### src/rtl/word_serializer_if.sv
// rtl/word_serializer_if.sv - buffer-side and chunk-side signals of word_serializer
interface word_serializer_if #(
  parameter int IN_WIDTH  = 8,
  parameter int OUT_WIDTH = 2
);
  logic                 buf_empty;
  logic [IN_WIDTH-1:0]  buf_data;
  logic                 buf_clear;
  logic                 step;
  logic                 out_valid;
  logic [OUT_WIDTH-1:0] out_data;
  logic                 out_last;
  logic                 idle;

  modport master (
    input  buf_empty, buf_data, step,
    output buf_clear, out_valid, out_data, out_last, idle
  );

  modport slave (
    output buf_empty, buf_data, step,
    input  buf_clear, out_valid, out_data, out_last, idle
  );
endinterface

### src/rtl/word_serializer.sv
// rtl/word_serializer.sv - drains single_word_buffer and emits each word as step-paced chunks
// A word waiting at the end of the current one is reloaded on the final step, so words stream without a bubble.
module word_serializer #(
  parameter int IN_WIDTH  = 8,
  parameter int OUT_WIDTH = 2,
  parameter int MSB_FIRST = 0
) (
  input  logic               clk,
  input  logic               rst,
  word_serializer_if.master  bus
);
  localparam int N  = IN_WIDTH / OUT_WIDTH;
  localparam int IW = (N > 1) ? $clog2(N) : 1;
  localparam logic [IW-1:0] LAST_IDX = IW'(N - 1);

  localparam logic [0:0] S_IDLE  = 1'b0;
  localparam logic [0:0] S_SHIFT = 1'b1;

  logic [0:0]           r_state;
  logic [IW-1:0]        r_idx;
  logic [IN_WIDTH-1:0]  r_sr;
  logic                 r_valid;
  logic [OUT_WIDTH-1:0] r_data;

  logic w_at_last;
  logic w_take;

  function automatic logic [OUT_WIDTH-1:0] chunk(input logic [IN_WIDTH-1:0] word,
                                                 input logic [IW-1:0] k);
    int pos;
    pos = (MSB_FIRST != 0) ? (N - 1 - int'(k)) : int'(k);
    return OUT_WIDTH'(word >> (pos * OUT_WIDTH));
  endfunction

  assign w_at_last = (r_state == S_SHIFT) && bus.step && (r_idx == LAST_IDX);
  assign w_take    = !bus.buf_empty && ((r_state == S_IDLE) || w_at_last);

  always_ff @(posedge clk) begin
    if (rst) begin
      r_state <= S_IDLE;
      r_idx   <= '0;
      r_sr    <= '0;
      r_valid <= 1'b0;
      r_data  <= '0;
    end else if (w_take) begin
      r_state <= S_SHIFT;
      r_sr    <= bus.buf_data;
      r_idx   <= '0;
      r_valid <= 1'b1;
      r_data  <= chunk(bus.buf_data, '0);
    end else if (r_state == S_SHIFT && bus.step) begin
      if (r_idx == LAST_IDX) begin
        // Underrun: nothing waiting, so drop back to idle with outputs cleared.
        r_state <= S_IDLE;
        r_idx   <= '0;
        r_valid <= 1'b0;
        r_data  <= '0;
      end else begin
        r_idx  <= r_idx + 1'b1;
        r_data <= chunk(r_sr, r_idx + 1'b1);
      end
    end
  end

  assign bus.buf_clear = !rst && w_take;
  assign bus.out_valid = r_valid;
  assign bus.out_data  = r_data;
  assign bus.out_last  = r_valid && (r_idx == LAST_IDX);
  assign bus.idle      = (r_state == S_IDLE);
endmodule

### src/flat_wrapper.sv
// flat-port wrapper written by rule: the top's interface ports become plain ports
module word_serializer_flat 
#(
  parameter int IN_WIDTH  = 8,
  parameter int OUT_WIDTH = 2,
  parameter int MSB_FIRST = 0
)
  (clk, rst, bus_buf_empty, bus_buf_data, bus_step, bus_buf_clear, bus_out_valid, bus_out_data, bus_out_last, bus_idle);
  word_serializer_if #(.IN_WIDTH(IN_WIDTH), .OUT_WIDTH(OUT_WIDTH)) bus_i ();
  input  logic clk;
  input  logic rst;
  input wire logic [$bits(bus_i.buf_empty)-1:0] bus_buf_empty;
  input wire logic [$bits(bus_i.buf_data)-1:0] bus_buf_data;
  input wire logic [$bits(bus_i.step)-1:0] bus_step;
  output wire logic [$bits(bus_i.buf_clear)-1:0] bus_buf_clear;
  output wire logic [$bits(bus_i.out_valid)-1:0] bus_out_valid;
  output wire logic [$bits(bus_i.out_data)-1:0] bus_out_data;
  output wire logic [$bits(bus_i.out_last)-1:0] bus_out_last;
  output wire logic [$bits(bus_i.idle)-1:0] bus_idle;
  assign bus_i.buf_empty = bus_buf_empty;
  assign bus_i.buf_data = bus_buf_data;
  assign bus_i.step = bus_step;
  assign bus_buf_clear = bus_i.buf_clear;
  assign bus_out_valid = bus_i.out_valid;
  assign bus_out_data = bus_i.out_data;
  assign bus_out_last = bus_i.out_last;
  assign bus_idle = bus_i.idle;
  word_serializer #(.IN_WIDTH(IN_WIDTH), .OUT_WIDTH(OUT_WIDTH), .MSB_FIRST(MSB_FIRST)) u_core (.clk(clk), .rst(rst), .bus(bus_i));
endmodule
### config.mk
export PLATFORM = ihp-sg13g2
export DESIGN_NAME = word_serializer_flat
export DESIGN_NICKNAME = d
export VERILOG_FILES = /design/src/rtl/word_serializer_if.sv /design/src/rtl/word_serializer.sv /design/src/flat_wrapper.sv
export SDC_FILE = /design/constraint.sdc
export NUM_CORES = 1
export LEC_CHECK = 0
export BUFFER_PORTS_ARGS = -buffer_cell sg13g2_buf_2
export CORE_AREA = 18 18 81 84
export CTS_BUF_LIST = sg13g2_buf_8
export DETAILED_ROUTE_END_ITERATION = 8
export DIE_AREA = 0 0 99 102
export GPL_ROUTABILITY_DRIVEN = 0
export PLACE_DENSITY = 0.59
export RECOVER_POWER = 100
export SYNTH_ARGS = -nofsm -noshare
export SYNTH_HDL_FRONTEND = slang
export SYNTH_SLANG_ARGS = --single-unit
### constraint.sdc
create_clock -name clk -period 1 [get_ports clk]
set_clock_uncertainty 0.05 [all_clocks]
set_input_delay 0.05 -clock clk [delete_from_list [all_inputs] [get_ports clk]]
set_output_delay 0.05 -clock clk [all_outputs]
set_load 0.02 [all_outputs]
## After elaboration in Yosys (flattened, before gate mapping)

Cells that the tools add are included.

- Add/subtract/negate cells: 1
- Equal/unequal tests: 1
- Shifts and indexed selects: 1
- Muxes and demuxes: 7
- Bitwise logic cells: 1
- Reduce and logical (&&, ||, !) cells: 12

Operators with widths:

| kind | number |
|---|---|
| 2-bit 2-to-1 mux | 4 |
| 8-bit by 3-bit right shift with 2-bit output | 1 |
| 1-bit logical AND | 5 |
| 2-bit nonzero test | 2 |
| 1-bit 2-to-1 mux | 3 |
| 2-bit by 1-bit adder with 2-bit output (second input constant) | 1 |
| 2-bit equality test (second input constant) | 1 |
| 1-bit zero test | 2 |
| 2-bit AND reduction | 1 |
| 2-bit OR reduction | 1 |
| 1-bit logical OR | 1 |
| 1-bit inverter | 1 |

- Register bits after elaboration: 13
- Input port bits: 12

## Longest topological paths before layout

Gate-level depths: netlist of the first run.

- Depth in word-level cells: 6
- Depth in mapped cells: 6
- Gate-level depth less buffers: 4

## Worst setup path before layout of the first run

OpenSTA, ideal clock, no wires.

- Path type: reg-to-reg
- Start: register u_core.r_idx[0]
- End: register u_core.r_sr[4]
- Arrival: 0.714 ns
- Required time: 0.825 ns
- Slack: 0.111 ns
- Cell stages (with the launch flop): 7
- Path buffers: 2
- Period minus slack after synthesis: 0.889 ns
- Cells stage by stage: dfrbpq_1 > buf_8 > nand3_1 > a21oi_2 > buf_8 > nand2b_1 > a21oi_1

- Cells in the longest elaborated chain, start to end: 4

Ends and longest elaborated chain:

| item | RTL line | source |
|---|---|---|
| from (decl) | word_serializer.sv:20 | `logic [IW-1:0] r_idx;` |
| from (signal assigned) | word_serializer.sv:59 | `r_idx <= r_idx + 1'b1;` |
| 2-bit equality test | word_serializer.sv:35 | `assign w_at_last = (r_state == S_SHIFT) && bus.step && (r_idx == LAST_IDX);` |
| 1-bit logical AND | word_serializer.sv:35 |  |
| 1-bit logical OR | word_serializer.sv:36 | `assign w_take = !bus.buf_empty && ((r_state == S_IDLE) \|\| w_at_last);` |
| 1-bit logical AND | word_serializer.sv:36 |  |
| to (signal assigned) | word_serializer.sv:47 | `r_sr <= bus.buf_data;` |
| to (decl) | word_serializer.sv:21 | `logic [IN_WIDTH-1:0] r_sr;` |

Every way passes these cells.
A chain may end at the register's enable or synchronous reset.

## Final worst setup path of the first run

- Start: register u_core.r_idx[0]
- End: register u_core.r_data[1], in the netlist u_core.bus.out_data[1]

- Cells in the longest elaborated chain, start to end: 5
- Elaborated cells on any way between the ends: 10
- Classes of those cells: 1 x add/sub; 1 x eq/ne; 1 x shift; 3 x mux; 4 x reduce/logical

Ends and longest elaborated chain:

| item | RTL line | source |
|---|---|---|
| 2-bit by 1-bit adder with 2-bit output / 2-bit equality test (equally long branches) | word_serializer.sv:60, word_serializer.sv:35, word_serializer.sv:52 |  |
| 8-bit by 3-bit right shift with 2-bit output / 1-bit logical AND (equally long branches) | word_serializer.sv:32, word_serializer.sv:35 |  |
| 2-bit 2-to-1 mux / 1-bit logical OR (equally long branches) | word_serializer.sv:52, word_serializer.sv:36 |  |
| 2-bit 2-to-1 mux / 1-bit logical AND (equally long branches) | word_serializer.sv:51, word_serializer.sv:36 |  |
| 2-bit 2-to-1 mux / 2-bit nonzero test (equally long branches) | n/a |  |
| to (signal assigned) | word_serializer.sv:50 | `r_data <= chunk(bus.buf_data, '0);` |
| to (signal assigned) | word_serializer.sv:60 | `r_data <= chunk(r_sr, r_idx + 1'b1);` |
| to (decl) | word_serializer.sv:23 | `logic [OUT_WIDTH-1:0] r_data;` |

Several ways; a longest one is shown, not always the timed one. The select of a mux whose other input is x is not followed.

==> impl_metrics.py, run 1 <==
metrics = {
    "outcome": {
        "status": "completed",
    },
    "pwr": {
        "p_int_uw": 899,
        "swShare": 0.159,
        "p_leak_uw": 0.168,
        "pwr-share-comb": 0.098,
        "clkPwrFrac": 0.311,
        "power_density_nw_per_um2": 757,
        "switchingPower_uw": 170,
        "power_frac_seq": 0.591,
        "ir_worst_vdd_uv": 11600,
    },
    "clock_tree": {
        "clkTransAtPathRegs_ns": 0.03,
        "numCtsBuffers": 3,
        "clock_latency_ns": 0.12,
        "cts_tree": "built",
        "cts.path.max_buffers": 2,
        "cts_resized": 0,
        "cts_root_buffer": "buf_8",
        "h-tree-depth": 1,
        "cts.sinks": 11,
    },
    "die": {
        "die_w_um": 99,
        "initial_core_util": 0.274,
        "pin_count": 18,
        "dieArea_um2": 10100,
        "core-area_um2": 4010,
        "row_count": 17,
        "tap_cells": 0,
        "die_h_um": 102,
    },
    "global_routing": {
        "grt-ovfl-total": 0,
        "grt_pass1_wl_um": 3210,
        "grt_max_degree": 9,
        "grt_pass1_vias": 559,
        "grt_antenna_before_repair": 0,
        "grtUsageTotal": 0.0298,
    },
    "logic_synthesis": {
        "yosysSeqAreaShare": 0.491,
        "yosys.area.top_type": "dfrbpq_1",
        "yosys-top-cells-area": "dfrbpq_1 49%, a21oi_1 8.3%, nand2b_1 7.4%",
        "ys_ff_latch": 11,
        "netlist-cell-type-count": 19,
        "netlist_instances": 68,
        "synthesis.area_um2": 1100,
        "yosysWarnings": 1,
        "avgSynthCellArea_um2": 16.1,
        "synth_top_area_share": 0.491,
    },
    "worst_hold_path": {
        "hold_end": "u_core.r_state",
        "min-delay-start": "rst",
        "holdPathStages": 2,
        "hold_class": "input port to register",
    },
    "cells_and_area": {
        "syn2layout_area_growth_pct": 28.8,
        "drive_gt1_frac": 0.202,
        "fillers": 268,
        "antenna_cells": 0,
        "layout.nets": 117,
    },
    "timing": {
        "rsz0062_at_grt": "false",
        "finalCritPeriodShare": 0.922,
        "worstMarginPinSlew_ns": 0.133,
        "drv_slew": 0,
        "worst_slack_ns": 0.0779,
        "fmax_ghz": 1.08,
        "relSlewSlack": 0.947,
        "finalCriticalPeriod_ns": 0.922,
        "drv_fanout": 0,
        "hold_viol_final": 0,
        "setup-tns-final_ns": 0,
        "finalSetupViolCount": 0,
        "hold_ws_ns": 0.0343,
    },
    "route": {
        "wl_per_cell_um": 18.5,
        "drc_errors": 0,
        "vias_per_cell": 4.85,
        "vias": 504,
        "route.final.wire_length_um": 1930,
        "ant_nets": 0,
        "drt_iter0_markers": 34,
        "drtPass1Iterations": 3,
    },
    "critical_path": {
        "r2r-end": "u_core.bus.out_data[1]",
        "critPathArrivalTime_ns": 0.88,
        "worstPathRequired_ns": 0.96,
        "cp-end-kind": "register",
        "worstPathMaxFanout": 3,
        "reg2reg_from": "u_core.r_idx[0]",
        "reg2reg_depth": 5,
        "r2r_slack_ns": 0.08,
        "cp-start-kind": "register",
        "path_class": "register to register",
    },
    "placement": {
        "place_ws_ns": 0.0826,
        "dp.final_hpwl_um": 1600,
        "io_buffers": 17,
    },
    "run": {
        "drv_cap": 0,
    },
}
-- metrics by stage --
stage | area, um^2 | utilization | instances | power [uW]
3_5_place_dp | 1330 | 0.332 | 98 | 741
5_1_grt | 1410 | 0.352 | 104 | 1110
4_1_cts | 1420 | 0.355 | 104 | 1080
6_report | 1410 | 0.352 | 104 | 1070
3_3_place_gp | 1330 | 0.332 | 98 | 740
2_1_floorplan | 1170 | - | 78 | 704
-- sequential cells by signal, indices dropped and copies added, names as in the netlist --
| name | flops |
|---|---|
| u_core.r_state | 1 |
| u_core.r_sr | 6 |
| u_core.bus.out_data | 2 |
| u_core.r_idx | 2 |
-- layout by cell type, fill, tap and decap left out --
master / n
buf_8: 4
a21oi_2: 1
inv_1: 5
dfrbpq_1: 11
nand2_2: 1
nor2b_1: 3
and3_1: 1
nand3_1: 2
mux2_2: 2
mux2_1: 2
nor3_1: 1
nor2_1: 4
buf_1: 11
a22oi_1: 2
a21oi_1: 10
buf_2: 13
nand2_1: 9
tiehi: 11
o21ai_1: 2
nand2b_1: 9
-- layout make-up --
type	count	area [um^2]	share of cell area
tie cells	11	79.8	0.0565
repair buffers	25	221	0.157
clock buffers	3	70.8	0.0501
inverters	4	21.8	0.0154
flip-flops and latches	11	539	0.381
multi-input cells	49	475	0.336
clock inverters	1	5.44	0.00385
-- critical path, stage by stage, from the launching register on --
cell,delay [ns]
dfrbpq_1,0.19
buf_1,0.11
mux2_2,0.19
mux2_1,0.12
a22oi_1,0.09
o21ai_1,0.05
-- metal layers --
metal / vias to the layer above / global-route usage / wire (um)
Metal1: 295 / - / -
Metal2: 207 / 0.0748 / 1070
Metal3: 2 / 0.0472 / 843
Metal4: 0 / 0 / 17
Metal5: - / 0 / 0
-- kinds of logic after synthesis --
family / synth area share
and+or+nand+nor: 0.231
DFF: 0.491
other: 0.00661
buffers and inverters: 0.0694
AOI/OAI and AO/OA: 0.132
muxes: 0.0694
-- how the worst max path moves through the flow --
stage | startpoint | end | slack [ns]
final | u_core.r_idx[0] | u_core.bus.out_data[1] | 0.08
after global routing | u_core.r_idx[0] | u_core.bus.out_data[0] | 0.009
after CTS | u_core.r_idx[0] | u_core.bus.out_data[0] | 0.07
after detailed placement | u_core.r_idx[0] | u_core.bus.out_data[0] | 0.08
after global placement | u_core.r_idx[0] | u_core.bus.out_data[1] | 0.1
after floorplan | u_core.r_idx[0] | u_core.r_sr[4] | 0.11
-- synthesized netlist by cell type, drive strengths merged --
cell / number
nor3: 1
nand2: 10
a22oi: 2
buf: 3
nor2b: 3
nand3: 2
inv: 4
dfrbpq: 11
o21ai: 2
nor2: 4
tiehi: 1
a21oi: 11
mux2: 4
and3: 1
nand2b: 9
-- power by group through the flow --
stage | Sequential [uW] | Combinational, uW | Clock, uW
floorplan | 640 | 63.7 | 0
global placement | 637 | 103 | 0
detailed placement | 638 | 103 | 0
CTS | 632 | 107 | 342
global route | 634 | 117 | 363
finish | 632 | 104 | 333
-- timing repair --
action / CTS / global route
setup buffers: 2 / 0
setup endpoints to repair: 1 / 0
hold buffers: 0 / 0
hold endpoints to repair: 0 / 0
Power figures use the tool's default switching activity.
==> run 2, diff against run 1 <==
==> constraint.sdc (replaced) <==
create_clock -name clk -period 1 [get_ports clk]
set_clock_uncertainty 0.05 [all_clocks]
set_input_delay 0.1 -clock clk [delete_from_list [all_inputs] [get_ports clk]]
set_output_delay 0.1 -clock clk [all_outputs]
set_load 0.02 [all_outputs]
==> run 2 against run 1 <==
  * Wire length rose by 1.6%
  * Flip-flop and latch count did not move
  * Cell area fell by 0.39%
  * Clock power rose by 1%
  * Die area did not move
  * Power fell by 0.13%
  * Maximum frequency fell by 2.4%
  * Core utilization fell by 0.14 points
  * Count of clock-buffer cells in the layout did not move
  * Non-clock buffer count rose by 1
==> impl_metrics.py, run 2 (same netlist as run 1, synthesis figures left out) <==
metrics = {
    "timing": {
        "worst_slack_ns": 0.0553,
        "drv_slew": 0,
        "relSlewSlack": 0.946,
        "hold_viol_final": 0,
        "worstMarginPinSlew_ns": 0.135,
        "finalCriticalPeriod_ns": 0.945,
        "finalSetupViolCount": 0,
        "drv_fanout": 0,
        "fmax_ghz": 1.06,
        "finalCritPeriodShare": 0.945,
    },
    "clock_tree": {
        "cts_root_buffer": "buf_8",
        "h-tree-depth": 1,
        "cts.path.max_buffers": 2,
        "cts.sinks": 11,
        "numCtsBuffers": 3,
        "clkTransAtPathRegs_ns": 0.03,
        "clock_latency_ns": 0.13,
        "ctsHoldBuffers": 0,
        "cts_tree": "built",
    },
    "critical_path": {
        "reg2reg_depth": 5,
        "cp-start-kind": "register",
        "critPathTopFamily": "simple AND/OR/NAND/NOR gates",
        "worstPathCellList": "nand3_1, a21oi_2, nand2b_1, inv_1, buf_2",
        "cp-end-kind": "output pin",
        "max_stage_delay_ns": 0.20,
        "reg2reg_from": "u_core.r_idx[0]",
        "worstPathMaxFanout": 4,
        "path_buf_inv": 2,
        "path_class": "register to output pin",
        "worstPathRequired_ns": 0.85,
        "critPathArrivalTime_ns": 0.79,
        "r2r_slack_ns": 0.11,
        "r2r-end": "u_core.bus.out_data[0]",
        "cp_slowest_cell": "dfrbpq_2",
    },
    "cells_and_area": {
        "largest_reg_flops": 6,
        "top_register": "u_core.r_sr",
        "final_cell_mix": "14 x buf_2, 12 x buf_1, 11 x tiehi",
        "instances_no_fill": 105,
        "antenna_cells": 0,
        "drive_gt1_frac": 0.210,
        "layout.nets": 118,
        "syn2layout_area_growth_pct": 28.3,
        "final_common_cell": "buf_2",
        "fin_util": 0.351,
    },
    "pwr": {
        "p_leak_uw": 0.167,
        "ir_worst_vdd_uv": 9260,
        "power_density_nw_per_um2": 759,
    },
    "worst_hold_path": {
        "hold_end": "u_core.r_state",
        "min-delay-start": "bus_buf_empty",
        "holdPathStages": 2,
        "hold_class": "input port to register",
    },
    "route": {
        "route.final.wire_length_um": 1960,
        "wl_metal4_um": 15,
        "vias": 512,
        "wl_per_cell_um": 18.7,
        "ant_nets": 0,
        "drt_iter0_markers": 48,
        "drc_errors": 0,
        "wl_metal3_um": 869,
        "vias_per_cell": 4.88,
        "drtPass1Iterations": 5,
        "drt-metal2-wl_um": 1070,
    },
    "die": {
        "initial_core_util": 0.274,
        "tap_cells": 0,
        "die_h_um": 102,
        "core-area_um2": 4010,
        "pin_count": 18,
        "dieArea_um2": 10100,
        "row_count": 17,
        "die_w_um": 99,
    },
    "placement": {
        "dp.final_hpwl_um": 1580,
        "dp.cells": 98,
        "place_ws_ns": 0.0613,
        "io_buffers": 17,
    },
    "run": {
        "drv_cap": 0,
    },
    "global_routing": {
        "grtUsageTotal": 0.0288,
        "grt_max_degree": 9,
        "grt-ovfl-total": 0,
        "grt_antenna_before_repair": 0,
        "grt_pass1_wl_um": 3130,
        "grt_pass1_vias": 532,
    },
    "outcome": {
        "status": "completed",
    },
}
## run 2: changes by cell type in the layout (fill, tap and decap cells not counted)
cell and delta:
dfrbpq_2 +1, buf_8 -1, buf_1 +1, dfrbpq_1 -1, buf_2 +1
## run 2: per-layer routing
metal | vias up | GRT usage | part of all wire
Metal3 | 5 | 0.0465 | 0.44
Metal4 | 0 | 0 | 0.0077
Metal2 | 211 | 0.0710 | 0.55
Metal5 | - | 0 | 0
Metal1 | 296 | - | -
## run 2: where the power goes
group | total, uW | internal [uW] | switching [uW]
registers | 634 | 624 | 9.82
clock network | 337 | 224 | 113
logic | 97.7 | 46.8 | 50.8
## run 2: worst register-to-register path: stages, from the launching register on
cell	delay [ns]
dfrbpq_2	0.20
nand3_1	0.12
a21oi_2	0.10
nand2b_1	0.10
buf_1	0.10
o21ai_1	0.08
## run 2: timing repair
| item | 4_1_cts | 5_1_grt |
|---|---|---|
| setup buffers | 2 | 1 |
| endpoints found under the setup margin | 1 | 4 |
| gates resized for setup | 0 | 1 |
| pin swaps | 1 | 2 |
## run 2: area by class of cell
class / instances / area (um^2)
Clock buffer: 3 / 70.8
Clock inverter: 1 / 5.44
Fill cell: 273 / 2600
Inverter: 4 / 21.8
Multi-Input combinational cell: 49 / 475
Sequential cell: 11 / 541
Tie cell: 11 / 79.8
Timing Repair Buffer: 26 / 214
## run 2: worst max-delay path by stage
stage,slack (ns),depth (start not counted),to,start
2_1_floorplan,0.11,6,u_core.r_sr[4],u_core.r_idx[0]
6_report,0.06,5,bus_buf_clear,u_core.r_idx[0]
5_1_grt,-0.01,5,bus_buf_clear,u_core.r_idx[0]
3_3_place_gp,0.12,5,u_core.r_sr[2],u_core.r_idx[0]
4_1_cts,0.007,5,bus_buf_clear,u_core.r_idx[0]
3_5_place_dp,0.06,5,u_core.r_sr[4],u_core.r_idx[0]
## run 2: stage by stage
step	hold slack (ns)	total power (uW)	cell area, um^2	setup TNS, ns
finish	0.0809	1070	1410	0
floorplan	0.125	704	1170	0
global route	0.0790	1110	1410	-0.00986
global placement	0.218	736	1320	0
detailed placement	0.212	737	1320	0
CTS	0.0764	1080	1410	0
==> run 3, diff against run 2 <==
Settings changed: PLACE_DENSITY 0.59 to unset, PLACE_DENSITY_LB_ADDON set to 0.2.
==> run 3 against run 2 <==
  * Core utilization increased by 1.2 points
  * Cell area increased by 3.5%
  * Worst hold slack improved by 0.0021 ns
  * Global-route usage increased by 0.22 points
  * Power increased by 0.95%
  * Via count increased by 2.3%
  * Count of clock-buffer cells in the layout unchanged
  * Sequential share of layout area decreased by 1.4 points
  * Non-clock buffer count increased by 2
  * Combinational power increased by 14%
  * Critical path type is now register to register
==> impl_metrics.py, run 3 (same netlist as run 1, synthesis figures left out) <==
metrics = {
    "clock_tree": {
        "ctsHoldBuffers": 0,
        "clock_latency_ns": 0.12,
        "numCtsBuffers": 3,
        "cts_root_buffer": "buf_8",
        "cts_tree": "built",
        "cts.sinks": 11,
        "clkTransAtPathRegs_ns": 0.03,
        "cts.path.max_buffers": 2,
        "h-tree-depth": 1,
    },
    "pwr": {
        "swShare": 0.161,
        "p_leak_uw": 0.164,
        "ir_worst_vdd_uv": 3360,
        "clkPwrFrac": 0.310,
        "p_int_uw": 904,
        "power_density_nw_per_um2": 740,
        "switchingPower_uw": 174,
        "power_frac_seq": 0.587,
        "pwr-share-comb": 0.103,
    },
    "critical_path": {
        "critPathArrivalTime_ns": 0.88,
        "path_class": "register to register",
        "worstPathMaxFanout": 4,
        "r2r_slack_ns": 0.07,
        "r2r-end": "u_core.r_sr[3]",
        "startpoint": "u_core.r_idx[1]",
        "reg2reg_depth": 6,
        "worstPathRequired_ns": 0.96,
        "reg2reg_from": "u_core.r_idx[1]",
        "cp-endpoint": "u_core.r_sr[3]",
        "cp-start-kind": "register",
        "cp-end-kind": "register",
    },
    "placement": {
        "place_ws_ns": 0.0581,
        "dpl-instance-area_um2": 1320,
        "dp.final_hpwl_um": 1620,
        "io_buffers": 17,
    },
    "route": {
        "wl_per_cell_um": 19.1,
        "vias_per_cell": 4.90,
        "drtPass1Iterations": 4,
        "drt_iter0_markers": 45,
        "drt-metal2-wl_um": 1100,
        "drc_errors": 0,
        "route.final.wire_length_um": 2040,
        "wl_metal3_um": 912,
        "ant_nets": 0,
        "vias": 524,
        "wl_metal4_um": 28,
    },
    "timing": {
        "finalSetupViolCount": 0,
        "fmax_ghz": 1.08,
        "finalCritPeriodShare": 0.928,
        "hold_viol_final": 0,
        "rsz0062_at_grt": "true",
        "finalCriticalPeriod_ns": 0.928,
        "worst_slack_ns": 0.0721,
        "relSlewSlack": 0.944,
        "setup-tns-final_ns": 0,
        "drv_slew": 0,
        "hold_ws_ns": 0.0830,
        "drv_fanout": 0,
        "worstMarginPinSlew_ns": 0.141,
    },
    "die": {
        "row_count": 17,
        "initial_core_util": 0.274,
        "pin_count": 18,
        "die_w_um": 99,
        "dieArea_um2": 10100,
        "die_h_um": 102,
        "core-area_um2": 4010,
        "tap_cells": 0,
    },
    "cells_and_area": {
        "fillers": 277,
        "multi_input_area_um2": 475,
        "fin_area_um2": 1460,
        "final_common_cell": "buf_2",
        "largest_reg_flops": 6,
        "syn2layout_area_growth_pct": 32.7,
        "regArea_um2": 539,
        "layout.nets": 120,
        "final_cell_mix": "15 x buf_2, 11 x buf_1, 11 x dfrbpq_1, 11 x tiehi, 10 x a21oi_1",
        "drive_gt1_frac": 0.234,
        "top_register": "u_core.r_sr",
        "antenna_cells": 0,
    },
    "global_routing": {
        "grt_antenna_before_repair": 0,
        "grt-ovfl-total": 0,
        "grt_pass1_vias": 564,
        "grtUsageTotal": 0.0310,
        "grt_max_degree": 9,
        "grt_pass1_wl_um": 3330,
    },
    "run": {
        "drv_cap": 0,
    },
    "outcome": {
        "status": "completed",
    },
    "worst_hold_path": {
        "hold_class": "input port to register",
    },
}
-- run 3: cell count changes in the layout (fill, tap and decap cells not counted) --
cell and change:
buf_1 -1, buf_2 +1, buf_8 +2, dfrbpq_1 +1, dfrbpq_2 -1, inv_1 -1, inv_2 +1
-- run 3: what timing repair did --
item | in CTS | in global routing
setup buffers | 2 | 2
pin swaps | 1 | 1
setup endpoints to repair | 1 | 7
gates resized for setup | 0 | 4
-- run 3: power by group through the flow --
stage               clock (uW)  sequential [uW]  combinational [uW]
finish                     334              633                 111
global route               365              635                 124
CTS                        344              633                 103
detailed placement           0              638                99.7
global placement             0              637                99.5
floorplan                    0              640                63.7
-- run 3: stage by stage --
step            util  power (uW)  instances
2_1_floorplan      -         704         78
3_3_place_gp   0.330         737         99
5_1_grt        0.363        1120        107
3_5_place_dp   0.330         737         99
4_1_cts        0.353        1080        105
6_report       0.363        1080        107
-- run 3: how the worst min path moves through the flow --
stage / slack (ns) / from / cells after the start / to
2_1_floorplan: 0.12 / bus_buf_empty / 1 / u_core.r_state
3_3_place_gp: 0.22 / bus_buf_empty / 2 / u_core.r_state
3_5_place_dp: 0.22 / bus_buf_empty / 2 / u_core.r_state
4_1_cts: 0.08 / bus_buf_empty / 2 / u_core.r_state
5_1_grt: 0.08 / bus_buf_empty / 2 / u_core.r_state
6_report: 0.08 / bus_buf_empty / 2 / u_core.r_state
-- run 3: worst max-delay path, stage by stage, from the launching register on --
cell	delay, ns
dfrbpq_1	0.18
nand3_1	0.12
a21oi_2	0.10
buf_2	0.12
buf_1	0.10
nand2b_1	0.08
a21oi_1	0.06
-- run 3: routing by layer --
metal	part of all wire	track usage	vias to the layer above
Metal1	-	-	298
Metal2	0.54	0.0766	222
Metal3	0.45	0.0498	4
Metal4	0.014	0	0
Metal5	0	0	-
-- run 3: cell type report --
class / instances / area share
clock buffer: 3 / 0.0486
tie: 11 / 0.0548
inverter: 4 / 0.0162
multi-input combinational: 49 / 0.326
sequential: 11 / 0.370
timing repair buffer: 28 / 0.181
clock inverter: 1 / 0.00374
